`src/rtl/image_blend_pipe_if.sv`:
```
// Stream bundle for image_blend_pipe: one input beat carries a pixel from
// each of two source images, and one output beat carries the blended pixel.
// The DUT side is "slave" (it consumes s_* and produces m_*); the producer
// and consumer side is "master".
interface image_blend_pipe_if #(
   parameter int DATA_W = 8,
   parameter int CH     = 3
) ();

   logic                 s_valid;
   logic                 s_ready;
   logic [CH*DATA_W-1:0] s_pix_a;
   logic [CH*DATA_W-1:0] s_pix_b;
   logic                 m_valid;
   logic                 m_ready;
   logic [CH*DATA_W-1:0] m_pix;
   logic                 m_last;

   modport slave (
      input  s_valid, s_pix_a, s_pix_b, m_ready,
      output s_ready, m_valid, m_pix, m_last
   );

   modport master (
      output s_valid, s_pix_a, s_pix_b, m_ready,
      input  s_ready, m_valid, m_pix, m_last
   );

endinterface

```
`src/rtl/image_blend_pipe.sv`:
```
// image_blend_pipe: two-stage streaming blender.
// Each channel computes out = trunc(a*wa) + trunc(b*wb), where trunc keeps
// the upper DATA_W bits of the 2*DATA_W product. The channel sum either
// wraps or saturates depending on the per-frame sat mode. Weights are
// latched per frame: a cfg_load updates the pending set, and the pending
// set is copied to the active set on the first accepted beat of a frame.

// Approximate 8x8 multiplier core: partial-product bits in the four
// least significant columns are dropped. Those columns only influence
// the low byte of the product, which the blender discards anyway, apart
// from a possible carry into the upper byte.
module multiplier2 (
   input  logic [7:0]  a,
   input  logic [7:0]  b,
   output logic [15:0] p
);

   // Sum the kept partial-product bits column by column.
   always_comb begin
      p = '0;
      for (int i = 0; i < 8; i++) begin
         for (int j = 0; j < 8; j++) begin
            if ((a[i] & b[j]) && ((i + j) >= 4)) begin
               p = p + (16'd1 << (i + j));
            end
         end
      end
   end

endmodule

module image_blend_pipe #(
   parameter int DATA_W    = 8,
   parameter int CH        = 3,
   parameter int FRAME_PIX = 270000,
   parameter int APPROX    = 0
) (
   input  logic              clk,
   input  logic              rst_n,
   input  logic              cfg_load,
   input  logic [DATA_W-1:0] cfg_wa,
   input  logic [DATA_W-1:0] cfg_wb,
   input  logic              cfg_sat,
   image_blend_pipe_if.slave strm,
   output logic              sat_flag,
   output logic [15:0]       frame_cnt
);

   localparam int PW    = 2 * DATA_W;
   localparam int CNT_W = (FRAME_PIX > 1) ? $clog2(FRAME_PIX) : 1;
   localparam logic [CNT_W-1:0]  LAST_IDX = CNT_W'(FRAME_PIX - 1);
   localparam logic [DATA_W-1:0] W_RESET  = DATA_W'(1) << (DATA_W - 1);

   logic              stall;
   logic              accept;
   logic              frame_start;

   logic [DATA_W-1:0] pend_wa;
   logic [DATA_W-1:0] pend_wb;
   logic              pend_sat;
   logic [DATA_W-1:0] act_wa;
   logic [DATA_W-1:0] act_wb;
   logic              act_sat;
   logic [DATA_W-1:0] eff_wa;
   logic [DATA_W-1:0] eff_wb;
   logic              eff_sat;

   logic [CNT_W-1:0]  pix_cnt;

   logic [PW-1:0]     prod_a [CH];
   logic [PW-1:0]     prod_b [CH];

   logic              s1_valid;
   logic [PW-1:0]     s1_pa [CH];
   logic [PW-1:0]     s1_pb [CH];
   logic              s1_last;
   logic              s1_sat;

   logic [DATA_W:0]       ch_sum [CH];
   logic [CH*DATA_W-1:0]  blend_pix;
   logic                  sat_hit;

   // A held output blocks the whole pipe; the input side sees that directly.
   assign stall        = strm.m_valid && !strm.m_ready;
   assign strm.s_ready = !stall;
   assign accept       = strm.s_valid && !stall;
   assign frame_start  = (pix_cnt == '0);

   // The first beat of a frame already uses the values being copied in,
   // so it reads the pending set; the rest of the frame reads the active set.
   always_comb begin
      eff_wa  = act_wa;
      eff_wb  = act_wb;
      eff_sat = act_sat;
      if (frame_start) begin
         eff_wa  = pend_wa;
         eff_wb  = pend_wb;
         eff_sat = pend_sat;
      end
   end

   // Pending configuration captured on the cfg_load pulse.
   always_ff @(posedge clk or negedge rst_n) begin
      if (!rst_n) begin
         pend_wa  <= W_RESET;
         pend_wb  <= W_RESET;
         pend_sat <= 1'b0;
      end else if (cfg_load) begin
         pend_wa  <= cfg_wa;
         pend_wb  <= cfg_wb;
         pend_sat <= cfg_sat;
      end
   end

   // Active configuration follows pending only at a frame boundary; a
   // same-cycle cfg_load is not visible here yet and lands next frame.
   always_ff @(posedge clk or negedge rst_n) begin
      if (!rst_n) begin
         act_wa  <= W_RESET;
         act_wb  <= W_RESET;
         act_sat <= 1'b0;
      end else if (accept && frame_start) begin
         act_wa  <= pend_wa;
         act_wb  <= pend_wb;
         act_sat <= pend_sat;
      end
   end

   // Position of the next accepted beat within its frame.
   always_ff @(posedge clk or negedge rst_n) begin
      if (!rst_n) begin
         pix_cnt <= '0;
      end else if (accept) begin
         if (pix_cnt == LAST_IDX) begin
            pix_cnt <= '0;
         end else begin
            pix_cnt <= pix_cnt + CNT_W'(1);
         end
      end
   end

   // Per-channel multipliers and the stage-2 truncated sum.
   for (genvar c = 0; c < CH; c++) begin : g_ch
      logic [DATA_W-1:0] ch_a;
      logic [DATA_W-1:0] ch_b;
      logic              unused_lo;

      assign ch_a = strm.s_pix_a[c*DATA_W +: DATA_W];
      assign ch_b = strm.s_pix_b[c*DATA_W +: DATA_W];

      if ((APPROX != 0) && (DATA_W == 8)) begin : g_approx
         multiplier2 u_mul_a (.a(ch_a), .b(eff_wa), .p(prod_a[c]));
         multiplier2 u_mul_b (.a(ch_b), .b(eff_wb), .p(prod_b[c]));
      end else begin : g_exact
         // APPROX with a non-8-bit width falls back to the exact product.
         assign prod_a[c] = PW'(ch_a) * PW'(eff_wa);
         assign prod_b[c] = PW'(ch_b) * PW'(eff_wb);
      end

      assign ch_sum[c] = {1'b0, s1_pa[c][PW-1:DATA_W]} + {1'b0, s1_pb[c][PW-1:DATA_W]};

      // Low product halves are kept in stage 1 but never reach the output.
      assign unused_lo = ^{s1_pa[c][DATA_W-1:0], s1_pb[c][DATA_W-1:0]};
   end

   // Stage 1: register products, frame-end tag and sat mode on accept.
   always_ff @(posedge clk or negedge rst_n) begin
      if (!rst_n) begin
         s1_valid <= 1'b0;
         s1_last  <= 1'b0;
         s1_sat   <= 1'b0;
         for (int c = 0; c < CH; c++) begin
            s1_pa[c] <= '0;
            s1_pb[c] <= '0;
         end
      end else if (!stall) begin
         s1_valid <= strm.s_valid;
         if (accept) begin
            s1_pa   <= prod_a;
            s1_pb   <= prod_b;
            s1_last <= (pix_cnt == LAST_IDX);
            s1_sat  <= eff_sat;
         end
      end
   end

   // Carry out of a channel sum either clamps to all ones or wraps.
   always_comb begin
      blend_pix = '0;
      sat_hit   = 1'b0;
      for (int c = 0; c < CH; c++) begin
         if (ch_sum[c][DATA_W] && s1_sat) begin
            blend_pix[c*DATA_W +: DATA_W] = '1;
            sat_hit = 1'b1;
         end else begin
            blend_pix[c*DATA_W +: DATA_W] = ch_sum[c][DATA_W-1:0];
         end
      end
   end

   // Stage 2: output register, frozen while the consumer holds off.
   always_ff @(posedge clk or negedge rst_n) begin
      if (!rst_n) begin
         strm.m_valid <= 1'b0;
         strm.m_pix   <= '0;
         strm.m_last  <= 1'b0;
      end else if (!stall) begin
         strm.m_valid <= s1_valid;
         if (s1_valid) begin
            strm.m_pix  <= blend_pix;
            strm.m_last <= s1_last;
         end
      end
   end

   // Sticky saturation indicator, raised as a saturated beat moves to output.
   always_ff @(posedge clk or negedge rst_n) begin
      if (!rst_n) begin
         sat_flag <= 1'b0;
      end else if (!stall && s1_valid && sat_hit) begin
         sat_flag <= 1'b1;
      end
   end

   // Count frames whose last pixel has been handed downstream.
   always_ff @(posedge clk or negedge rst_n) begin
      if (!rst_n) begin
         frame_cnt <= '0;
      end else if (strm.m_valid && strm.m_ready && strm.m_last) begin
         frame_cnt <= frame_cnt + 16'd1;
      end
   end

endmodule
```
`src/flat_wrapper.sv`:
```
// flat-port wrapper written by rule: the top's interface ports become plain ports
module image_blend_pipe_flat 
#(
   parameter int DATA_W    = 8,
   parameter int CH        = 3,
   parameter int FRAME_PIX = 270000,
   parameter int APPROX    = 0
)
  (clk, rst_n, cfg_load, cfg_wa, cfg_wb, cfg_sat, sat_flag, frame_cnt, strm_s_valid, strm_s_pix_a, strm_s_pix_b, strm_m_ready, strm_s_ready, strm_m_valid, strm_m_pix, strm_m_last);
  image_blend_pipe_if #(.DATA_W(DATA_W), .CH(CH)) strm_i ();
  input  logic clk;
  input  logic rst_n;
  input  logic cfg_load;
  input  logic [DATA_W-1:0] cfg_wa;
  input  logic [DATA_W-1:0] cfg_wb;
  input  logic cfg_sat;
  output logic sat_flag;
  output logic [15:0] frame_cnt;
  input wire logic [$bits(strm_i.s_valid)-1:0] strm_s_valid;
  input wire logic [$bits(strm_i.s_pix_a)-1:0] strm_s_pix_a;
  input wire logic [$bits(strm_i.s_pix_b)-1:0] strm_s_pix_b;
  input wire logic [$bits(strm_i.m_ready)-1:0] strm_m_ready;
  output wire logic [$bits(strm_i.s_ready)-1:0] strm_s_ready;
  output wire logic [$bits(strm_i.m_valid)-1:0] strm_m_valid;
  output wire logic [$bits(strm_i.m_pix)-1:0] strm_m_pix;
  output wire logic [$bits(strm_i.m_last)-1:0] strm_m_last;
  assign strm_i.s_valid = strm_s_valid;
  assign strm_i.s_pix_a = strm_s_pix_a;
  assign strm_i.s_pix_b = strm_s_pix_b;
  assign strm_i.m_ready = strm_m_ready;
  assign strm_s_ready = strm_i.s_ready;
  assign strm_m_valid = strm_i.m_valid;
  assign strm_m_pix = strm_i.m_pix;
  assign strm_m_last = strm_i.m_last;
  image_blend_pipe #(.DATA_W(DATA_W), .CH(CH), .FRAME_PIX(FRAME_PIX), .APPROX(APPROX)) u_core (.clk(clk), .rst_n(rst_n), .cfg_load(cfg_load), .cfg_wa(cfg_wa), .cfg_wb(cfg_wb), .cfg_sat(cfg_sat), .strm(strm_i), .sat_flag(sat_flag), .frame_cnt(frame_cnt));
endmodule
```
`config.mk`:
```
export PLATFORM = asap7
export DESIGN_NAME = image_blend_pipe_flat
export DESIGN_NICKNAME = d
export VERILOG_FILES = /design/src/rtl/image_blend_pipe_if.sv /design/src/rtl/image_blend_pipe.sv /design/src/flat_wrapper.sv
export SDC_FILE = /design/constraint.sdc
export NUM_CORES = 1
export LEC_CHECK = 0
export BUFFER_PORTS_ARGS = -buffer_cell BUFx2_ASAP7_75t_R
export CORE_ASPECT_RATIO = 2
export CORE_MARGIN = 1
export CORE_UTILIZATION = 51
export CORNER = TC
export CTS_BUF_LIST = BUFx2_ASAP7_75t_R BUFx4_ASAP7_75t_R BUFx8_ASAP7_75t_R
export DETAILED_ROUTE_END_ITERATION = 16
export PLACE_DENSITY = 0.79
export SKIP_LAST_GASP = 1
export SLEW_MARGIN = 25
export SYNTH_ARGS = -nofsm -noshare
export SYNTH_HDL_FRONTEND = slang
export SYNTH_SLANG_ARGS = --single-unit
```
`constraint.sdc`:
```
# times in ps, capacitances in fF
create_clock -name clk -period 1160 [get_ports clk]
set_clock_uncertainty 15 [all_clocks]
set_input_delay 232 -clock clk [delete_from_list [all_inputs] [get_ports clk]]
set_output_delay 232 -clock clk [all_outputs]
set_load 5 [all_outputs]
```
==> impl_metrics.py, run 1 <==
metrics = {
    "finish": {
        "syn2layout_area_growth_pct": 7.32,
        "final_area_sq_um": 293,
        "antenna_cells": 0,
        "fin_nets": 2657,
        "num-fill-cells": 2830,
        "seqCellArea_sq_um": 55.7,
        "fin_cells": 2639,
        "drive_gt1_share_pct": 37.3,
        "multi_input_area_sq_um": 194,
    },
    "placed_design": {
        "gp_congestion": 0.586,
        "postPlaceCellArea_sq_um": 288,
        "portBuffers": 113,
        "hpwl_um": 4570,
        "dp_cells": 2608,
    },
    "worst_setup_path": {
        "worstSetupStartpointType": "flip-flop",
        "crit_required_ps": 1191,
        "cp_max_fo": 23,
        "arrival_ps": 996,
        "critPathKind": "flip-flop to flip-flop",
        "end_kind": "flip-flop",
    },
    "logic_synthesis": {
        "ys_seq_area_share_pct": 20.4,
        "syn_area_sq_um": 273,
        "yosys_register_bits": 147,
        "yosysWarnings": 1,
        "syn_inst": 2200,
        "synthArstFlopShare_pct": 100,
        "synth_cell_type_count": 52,
        "synth_ff_type": "DFFASRHQNx1",
        "syn-mean-instance-area_sq_um": 0.124,
    },
    "sta": {
        "hold_violations": 0,
        "drv_slew": 0,
        "fin_crit_sh_pct": 83.2,
        "max_freq_ghz": 1.04,
        "final.setup.tns_ps": 0,
        "rsz0062_at_grt": "false",
        "slew_headroom_pct": 34.6,
        "finalCriticalPeriod_ps": 965,
        "setup_viol": 0,
        "worst_slew_pin_slew_ps": 209,
    },
    "clock_network": {
        "cts_resized": 0,
        "cts_hold_buf": 0,
        "numCtsBuffers": 17,
        "cts_root_buf": "BUFx8",
        "h-tree-depth": 4,
        "clk_pin_slew_ps": 18,
        "cts_tree": "built",
        "cts.sinks": 147,
        "post-cts-setup-buffers": 0,
        "clockBufferDepth": 2,
        "insertion_delay_ps": 69,
    },
    "power_and_ir_drop": {
        "power.density_nw_per_um2": 4340,
        "peakVddDrop_mv": 2.55,
        "power.leakage_uw": 0.203,
    },
    "route": {
        "vias": 18622,
        "wl_m4_um": 350,
        "dr_wl_m3_um": 3380,
        "drt_iter0_markers": 342,
        "wire_per_inst_um": 2.09,
        "dr.pass1.iters": 5,
        "wl_m2_um": 1560,
        "wirelength_um": 5520,
        "ant_nets": 0,
        "drc": 0,
        "vias_per_cell": 7.06,
    },
    "global_route": {
        "m3_usage_pct": 27.2,
        "grt_max_degree": 92,
        "grt_usage_pct": 10.7,
        "use_m2_pct": 18.9,
        "grt_pass1_wl_um": 8940,
        "busiest_layer": "M3",
        "grt_pass1_vias": 18677,
        "grt_util_m4_pct": 1.51,
        "grt_overflow_total": 0,
    },
    "worst_hold_path": {
        "min_path_type": "flip-flop to flip-flop",
    },
    "die": {
        "initial_core_util_pct": 51.6,
        "fp.dieW_um": 18.4,
        "rows": 120,
        "dieArea_sq_um": 637,
        "core_sq_um": 528,
        "die_y_um": 34.7,
        "ios": 114,
    },
    "run_status": {
        "status": "complete, no violations",
    },
    "flow_run": {
        "drv_cap": 0,
    },
}
==> state kept, by name, summed over array words and instances (netlist names), 8 cells and up <==
register,cells
u_core.act_wb,8
u_core.frame_cnt,16
u_core.pend_wb,8
u_core.strm.m_pix,24
u_core.s1_pa,24
u_core.s1_pb,24
u_core.act_wa,8
u_core.pix_cnt,19
u_core.pend_wa,8
==> per-stage QoR <==
stage               power, uW  hold slack, ps  util (%)  worst slack [ps]
floorplan                1060            38.7         -               273
global placement         1140            41.7      54.5               218
detailed placement       1150            41.9      54.5               205
CTS                      1280            41.4      55.4               201
global route             1320            43.7      55.4               157
finish                   1270            41.5      55.4               195
==> layout make-up <==
type | instances | share of cell area [%]
Inverter | 360 | 5.38
Clock buffer | 19 | 1.10
Multi-Input combinational cell | 1592 | 66.2
Tap cell | 240 | 2.39
Sequential cell | 147 | 19.0
Clock inverter | 12 | 0.632
Timing Repair Buffer | 122 | 3.11
Tie cell | 147 | 2.20
==> layer usage <==
layer  vias to the layer above  part of all wire [%]
M1                        6753                     -
M4                         146                   6.3
M6                           0                     0
M3                         937                    61
M7                           -                     0
M2                       10786                    28
M5                           0                   4.0
==> worst max-delay path, stage by stage, from the launching register on <==
cell and delay [ps]:
DFFASRHQNx1 77, AND4x2 52, AND2x4 34, AND4x1 60, NOR2x1 85, AND2x2 51, FAx1 42, INVx1 18
FAx1 41, INVx1 20, FAx1 72, INVx1 19, FAx1 106, XOR2x2 53, NAND2x1 13, OR3x1 30
OA21x2 33, OA21x2 28, OA21x2 24, OA21x2 23, OA21x2 24, AOI21x1 12
==> cells in the mapped netlist, types with 5 or more instances <==
cell type,n,share of area [%]
XNOR2x1,9,0.58
OA211x2,11,0.47
OR3x1,56,1.8
NAND2x1,81,2.6
INVx1,360,5.8
OR2x2,65,2.1
AND3x1,151,4.8
NOR2x1,102,3.3
OR4x1,10,0.37
OA21x2,58,2.2
DFFASRHQNx1,147,20
AND4x1,24,0.90
AO32x1,11,0.47
AO221x1,8,0.43
FAx1,200,15
AO21x1,77,2.5
OAI21x1,21,0.90
MAJx2,60,2.9
BUFx2,94,2.5
XNOR2x2,175,10
AO22x1,8,0.38
AND2x2,274,8.8
XOR2x2,64,3.8
AOI22x1,21,1.1
OA22x2,7,0.37
AOI21x1,40,1.7
OAI22x1,6,0.32
AOI211x1,10,0.64
AND4x2,5,0.21
==> power by group <==
part / switching [uW] / internal, uW
Combinational: 437 / 451
Sequential: 52.7 / 207
Clock: 63.3 / 59.5
==> final timing paths <==
| check | from | to | slack (ps) | cells past startpoint |
|---|---|---|---|---|
| setup / recovery | u_core.pix_cnt[4]$_DFFE_PN0P_ | u_core.s1_pa[28]$_DFFE_PN0P_ | 195 | 21 |
| hold / removal | u_core.strm.m_pix[12]$_DFFE_PN0P_ | u_core.strm.m_pix[12]$_DFFE_PN0P_ | 42 | 1 |
| hold reg to reg | u_core.strm.m_pix[12]$_DFFE_PN0P_ | u_core.strm.m_pix[12]$_DFFE_PN0P_ | 42 | 1 |
| max in group asynchronous | rst_n | u_core.pend_wa[7]$_DFFE_PN1P_ | 756 | 2 |
| min in group asynchronous | rst_n | u_core.s1_pa[10]$_DFFE_PN0P_ | 174 | 1 |
| setup reg to reg | u_core.pix_cnt[4]$_DFFE_PN0P_ | u_core.s1_pa[28]$_DFFE_PN0P_ | 195 | 21 |
==> kinds of logic (layout without fill, tap and decap cells) <==
kind of cell | Yosys count | in the layout | synth area share (%)
xor gates and xnor gates | 251 | 251 | 14.8
and+or+nand+nor | 785 | 785 | 25.8
adders and majority gates | 260 | 260 | 17.8
DFF | 147 | 147 | 20.4
other | 1 | 147 | 0.0160
buffers and inverters | 460 | 513 | 8.56
AOI/OAI and AO/OA | 296 | 296 | 12.5
==> cell usage in the layout, fill, tap and decap left out, types with 8 or more instances in the layout <==
master,netlist,final
AO21x1,77,77
OA211x2,11,11
XOR2x2,64,64
BUFx8,0,18
NAND2x1,81,81
TIEHIx1,1,147
MAJx2,60,60
OR2x2,65,65
AO32x1,11,11
OR4x1,10,10
OR3x1,56,56
AOI21x1,40,40
AOI22x1,21,21
BUFx3,2,8
NOR2x1,102,102
AO221x1,8,8
INVx1,360,360
OA21x2,58,58
XNOR2x1,9,9
FAx1,200,200
AND3x1,151,151
AOI211x1,10,10
OAI21x1,21,21
AND4x1,24,24
DFFASRHQNx1,147,147
XNOR2x2,175,175
BUFx2,94,113
AND2x2,274,274
AO22x1,8,8
Power figures use the tool's default switching activity.
==> inputs of run 2 (changes only) <==
--- a/config.mk
+++ b/config.mk
@@ -12,7 +12,7 @@
 export CORNER = TC
 export CTS_BUF_LIST = BUFx2_ASAP7_75t_R BUFx4_ASAP7_75t_R BUFx8_ASAP7_75t_R
 export DETAILED_ROUTE_END_ITERATION = 16
-export PLACE_DENSITY = 0.79
+export PLACE_DENSITY = 0.81
 export SKIP_LAST_GASP = 1
 export SLEW_MARGIN = 25
 export SYNTH_ARGS = -nofsm -noshare
==> constraint.sdc (replaced) <==
# times in ps, capacitances in fF
create_clock -name clk -period 840 [get_ports clk]
set_clock_uncertainty 15 [all_clocks]
set_input_delay 168 -clock clk [delete_from_list [all_inputs] [get_ports clk]]
set_output_delay 168 -clock clk [all_outputs]
set_load 5 [all_outputs]
==> impl_metrics.py, run 2 (synthesized netlist as in run 1, its figures left out) <==
metrics = {
    "sta": {
        "hold_violations": 0,
        "finalCriticalPeriod_ps": 832,
        "slew_headroom_pct": 30.9,
        "worst_slew_pin_slew_ps": 221,
        "setup_viol": 0,
        "rsz0062_at_grt": "true",
        "max_freq_ghz": 1.20,
        "fin_crit_sh_pct": 99.0,
        "final.setup.tns_ps": 0,
        "setup_ws_ps": 8.41,
        "drv_slew": 0,
    },
    "die": {
        "ios": 114,
        "initial_core_util_pct": 51.6,
        "core_sq_um": 528,
        "die_y_um": 34.7,
        "dieArea_sq_um": 637,
        "fp.dieW_um": 18.4,
        "rows": 120,
    },
    "placed_design": {
        "place_ws_ps": -3.00,
        "gp_congestion": 0.590,
        "dp_cells": 2680,
        "portBuffers": 113,
        "postPlaceCellArea_sq_um": 294,
        "hpwl_um": 4920,
    },
    "clock_network": {
        "clk_pin_slew_ps": 18,
        "cts.sinks": 147,
        "cts_tree": "built",
        "h-tree-depth": 4,
        "clockBufferDepth": 2,
        "cts_root_buf": "BUFx8",
        "cts_hold_buf": 0,
        "insertion_delay_ps": 66,
        "numCtsBuffers": 17,
    },
    "finish": {
        "final_area_sq_um": 302,
        "multi_input_area_sq_um": 194,
        "syn2layout_area_growth_pct": 10.6,
        "final_cell_mix": "INVx1, AND2x2, FAx1",
        "drive_gt1_share_pct": 40.0,
        "final_common_cell": "INVx1",
        "antenna_cells": 0,
        "seqCellArea_sq_um": 55.7,
        "top_regs": "u_core.s1_pa x24, u_core.s1_pb x24, u_core.strm.m_pix x24",
        "num-fill-cells": 2674,
        "fin_cells": 2736,
        "fin_nets": 2753,
    },
    "route": {
        "dr_wl_m3_um": 3660,
        "wirelength_um": 5870,
        "ant_nets": 0,
        "wl_m2_um": 1600,
        "dr.pass1.iters": 6,
        "vias": 19377,
        "drt_iter0_markers": 365,
        "wl_m4_um": 398,
        "wire_per_inst_um": 2.14,
        "vias_per_cell": 7.08,
        "drc": 0,
    },
    "global_route": {
        "grt_pass1_wl_um": 9350,
        "grt_usage_pct": 11.2,
        "grt_max_degree": 61,
        "grt_pass1_vias": 19221,
        "grt_overflow_total": 0,
    },
    "worst_setup_path": {
        "r2r_cells": 18,
        "rrSetupSlack_ps": 8,
        "crit_end": "u_core.s1_pb[30]$_DFFE_PN0P_",
        "r2r-start": "u_core.pix_cnt[18]$_DFFE_PN0P_",
        "worstSetupStartpointType": "flip-flop",
        "end_kind": "flip-flop",
        "setup.worst_path.start": "u_core.pix_cnt[18]$_DFFE_PN0P_",
        "critPathKind": "flip-flop to flip-flop",
        "cp_max_fo": 13,
        "r2r_end": "u_core.s1_pb[30]$_DFFE_PN0P_",
        "crit_required_ps": 872,
        "arrival_ps": 864,
    },
    "power_and_ir_drop": {
        "power_frac_comb_pct": 70.9,
        "power.density_nw_per_um2": 5990,
        "power_switching_uw": 776,
        "switching_share_pct": 42.9,
        "p_clk_share_pct": 9.6,
        "p_int_uw": 1030,
        "power_frac_seq_pct": 19.5,
        "power.leakage_uw": 0.220,
        "peakVddDrop_mv": 3.35,
    },
    "run_status": {
        "status": "complete, no violations",
    },
    "worst_hold_path": {
        "min_path_type": "flip-flop to flip-flop",
    },
    "flow_run": {
        "drv_cap": 0,
    },
}
## run 2: routing by layer
metal  track usage, %  vias up  part of all wire (%)
M1                  -     6947                     -
M2               19.5    11153                    27
M3               28.9     1109                    62
M4               1.63      168                   6.8
M5               3.12        0                   3.6
M6                  0        0                     0
M7                  0        -                     0
## run 2: area by class of cell
cell class | instances | area share, %
sequential | 147 | 18.5
tap | 240 | 2.32
tie | 147 | 2.13
timing repair buffer | 217 | 5.83
inverter | 360 | 5.22
clock buffer | 20 | 1.13
clock inverter | 12 | 0.541
multi-input combinational | 1593 | 64.4
## run 2: power groups by stage
stage | sequential [uW] | combinational [uW] | clock, uW
2_1_floorplan | 349 | 1110 | 0
3_3_place_gp | 355 | 1240 | 0
3_5_place_dp | 357 | 1260 | 0
4_1_cts | 352 | 1270 | 175
5_1_grt | 356 | 1340 | 181
6_report | 352 | 1280 | 174
## run 2: per-stage QoR
stage / total power, uW / utilization [%] / hold WS (ps)
detailed placement: 1620 / 55.7 / 41.3
floorplan: 1460 / - / 38.7
global route: 1870 / 57.1 / 42.9
finish: 1810 / 57.1 / 41.2
global placement: 1590 / 55.7 / 41.1
CTS: 1790 / 56.7 / 41.0
## run 2: worst max-delay path, stage by stage (launching register included)
cell         delay [ps]
DFFASRHQNx1          66
AND4x2               42
AND3x4               37
BUFx3                27
AO21x2               45
BUFx3                42
AND3x1               36
FAx1                 59
XNOR2x2              48
FAx1                 76
FAx1                 64
INVx1                20
OR2x2                22
AO221x1              41
AO221x2              48
AO221x1              33
AND4x2               40
XNOR2x1              23
AO21x1               20
## run 2: worst min path at each step
stage,start,endpoint,slack (ps),depth (start not counted)
3_5_place_dp,u_core.sat_flag$_DFFE_PN0P_,u_core.sat_flag$_DFFE_PN0P_,41,1
5_1_grt,u_core.sat_flag$_DFFE_PN0P_,u_core.sat_flag$_DFFE_PN0P_,43,1
6_report,u_core.sat_flag$_DFFE_PN0P_,u_core.sat_flag$_DFFE_PN0P_,41,1
4_1_cts,u_core.sat_flag$_DFFE_PN0P_,u_core.sat_flag$_DFFE_PN0P_,41,1
3_3_place_gp,u_core.sat_flag$_DFFE_PN0P_,u_core.sat_flag$_DFFE_PN0P_,41,1
2_1_floorplan,u_core.sat_flag$_DFFE_PN0P_,u_core.sat_flag$_DFFE_PN0P_,39,1
## run 2: repair_timing
item,in CTS,in global routing
setup buffers,3,20
resized for setup,1,5
gates cloned,0,1
setup endpoints to repair,3,19
pin swaps,2,19
==> inputs of run 3 (changes only) <==
--- a/config.mk
+++ b/config.mk
@@ -7,12 +7,12 @@
 export LEC_CHECK = 0
 export BUFFER_PORTS_ARGS = -buffer_cell BUFx2_ASAP7_75t_R
 export CORE_ASPECT_RATIO = 2
-export CORE_MARGIN = 1
-export CORE_UTILIZATION = 51
+export CORE_MARGIN = 2
+export CORE_UTILIZATION = 58
 export CORNER = TC
 export CTS_BUF_LIST = BUFx2_ASAP7_75t_R BUFx4_ASAP7_75t_R BUFx8_ASAP7_75t_R
 export DETAILED_ROUTE_END_ITERATION = 16
-export PLACE_DENSITY = 0.81
+export PLACE_DENSITY = 0.89
 export SKIP_LAST_GASP = 1
 export SLEW_MARGIN = 25
 export SYNTH_ARGS = -nofsm -noshare
==> impl_metrics.py, run 3 (synthesized netlist as in run 1, its figures left out) <==
metrics = {
    "run_status": {
        "status": "complete, no violations",
    },
    "placed_design": {
        "place_ws_ps": -4.46,
        "portBuffers": 113,
        "hpwl_um": 4830,
        "gp_congestion": 0.596,
        "postPlaceCellArea_sq_um": 292,
    },
    "global_route": {
        "grt_pass1_wl_um": 9140,
        "grt_max_degree": 99,
        "grt_usage_pct": 10.4,
        "grt_overflow_total": 0,
        "grt_pass1_vias": 18945,
    },
    "clock_network": {
        "cts_root_buf": "BUFx8",
        "numCtsBuffers": 17,
        "cts.sinks": 147,
        "insertion_delay_ps": 68,
        "cts_tree": "built",
        "h-tree-depth": 4,
        "clockBufferDepth": 2,
        "clk_pin_slew_ps": 19,
    },
    "power_and_ir_drop": {
        "peakVddDrop_mv": 3.11,
        "power.density_nw_per_um2": 6010,
        "power.leakage_uw": 0.218,
    },
    "worst_setup_path": {
        "cp_max_fo": 27,
        "arrival_ps": 859,
        "crit_required_ps": 870,
        "end_kind": "flip-flop",
        "critPathKind": "flip-flop to flip-flop",
        "worstSetupStartpointType": "flip-flop",
    },
    "finish": {
        "drive_gt1_share_pct": 39.6,
        "final_util_pct": 64.5,
        "final_common_cell": "INVx1",
        "final_area_sq_um": 301,
        "antenna_cells": 0,
        "syn2layout_area_growth_pct": 10.2,
        "top_regs": "u_core.s1_pa x24, u_core.s1_pb x24, u_core.strm.m_pix x24",
        "fin_nets": 2733,
        "num-fill-cells": 2230,
        "final_cell_mix": "INVx1, AND2x2, FAx1",
    },
    "route": {
        "wire_per_inst_um": 2.15,
        "drc": 0,
        "drt_iter0_markers": 526,
        "ant_nets": 0,
        "wirelength_um": 5820,
        "dr.pass1.iters": 4,
        "vias_per_cell": 7.16,
        "vias": 19336,
    },
    "sta": {
        "max_freq_ghz": 1.21,
        "whs_ps": 41.7,
        "worst_slew_pin_slew_ps": 206,
        "finalCriticalPeriod_ps": 829,
        "hold_violations": 0,
        "setup_viol": 0,
        "final.setup.tns_ps": 0,
        "fin_crit_sh_pct": 98.7,
        "drv_slew": 0,
        "setup_ws_ps": 11.1,
        "slew_headroom_pct": 35.7,
    },
    "die": {
        "core_sq_um": 466,
        "dieArea_sq_um": 670,
        "die_y_um": 34.7,
        "fp.dieW_um": 19.3,
        "initial_core_util_pct": 58.5,
        "rows": 113,
        "ios": 114,
    },
    "flow_run": {
        "drv_cap": 0,
    },
    "worst_hold_path": {
        "min_path_type": "flip-flop to flip-flop",
    },
}
==> run 3: cell types whose count changed in the layout (fill, tap and decap cells not counted), moves of 2 or more <==
cell          before  now
BUFx6f             3    9
INVx3              2    0
INVx5              4    2
CKINVDCx5p33       0    3
BUFx3             99   73
INVx4              1    3
==> run 3: path summary, 6_finish.rpt <==
kind,endpoint,depth (start not counted),slack [ps],startpoint
max in group asynchronous,u_core.s1_pb[41]$_DFFE_PN0P_,3,513,rst_n
setup reg to reg,u_core.s1_pa[28]$_DFFE_PN0P_,23,11,u_core.pix_cnt[6]$_DFFE_PN0P_
hold reg to reg,u_core.strm.m_pix[6]$_DFFE_PN0P_,1,42,u_core.strm.m_pix[6]$_DFFE_PN0P_
hold / removal,u_core.strm.m_pix[6]$_DFFE_PN0P_,1,42,u_core.strm.m_pix[6]$_DFFE_PN0P_
min in group asynchronous,u_core.pend_wb[2]$_DFFE_PN0P_,1,97,rst_n
setup / recovery,u_core.s1_pa[28]$_DFFE_PN0P_,23,11,u_core.pix_cnt[6]$_DFFE_PN0P_
==> run 3: critical path, stage by stage, from the launching register on <==
cell,delay [ps]
DFFASRHQNx1,71
AND4x2,49
AND2x4,36
NAND2x2,32
AOI21x1,21
BUFx6f,29
AND2x2,33
FAx1,44
INVx1,21
FAx1,43
INVx1,20
FAx1,43
INVx1,19
FAx1,52
BUFx3,27
XNOR2x2,38
AO21x1,26
OR3x1,30
OA21x2,33
OA21x2,28
OA21x2,23
OA21x2,23
OA21x2,24
AOI21x1,12
==> run 3: layer usage <==
layer / vias to the layer above / share of wire, % / global-route usage (%) / wire length (um)
M1: 6903 / - / - / -
M2: 11015 / 26 / 18.3 / 1530
M3: 1211 / 60 / 25.7 / 3500
M4: 203 / 8.7 / 2.16 / 509
M5: 2 / 4.7 / 3.63 / 275
M6: 2 / 0 / 0 / 0
M7: - / 0.069 / 0.0914 / 4
==> run 3: repair_timing <==
item,4_1_cts,5_1_grt
gates cloned,0,1
pin swaps,2,16
setup buffers,2,24
resized for setup,0,4
hold buffers,0,0
endpoints found under the hold margin,0,0
setup endpoints to repair,4,19
==> run 3: report_power, final <==
part	internal [uW]	total [uW]	switching, uW
Sequential	285	353	67.6
Combinational	657	1280	623
Clock	82.8	174	91.5
==> run 3: area by class of cell <==
cell class | instances | area, sq um | share of cell area (%)
Clock buffer | 18 | 3.15 | 1.05
Clock inverter | 13 | 2.27 | 0.757
Inverter | 360 | 15.7 | 5.24
Multi-Input combinational cell | 1593 | 194 | 64.6
Sequential cell | 147 | 55.7 | 18.5
Tap cell | 226 | 6.59 | 2.19
Tie cell | 147 | 6.43 | 2.14
Timing Repair Buffer | 197 | 16.5 | 5.49
==> run 3: per-stage QoR <==
| step | power [uW] | std cells |
|---|---|---|
| finish | 1810 | 2701 |
| global route | 1870 | 2701 |
| CTS | 1790 | 2675 |
| detailed placement | 1620 | 2642 |
| global placement | 1590 | 2642 |
| floorplan | 1460 | 2346 |
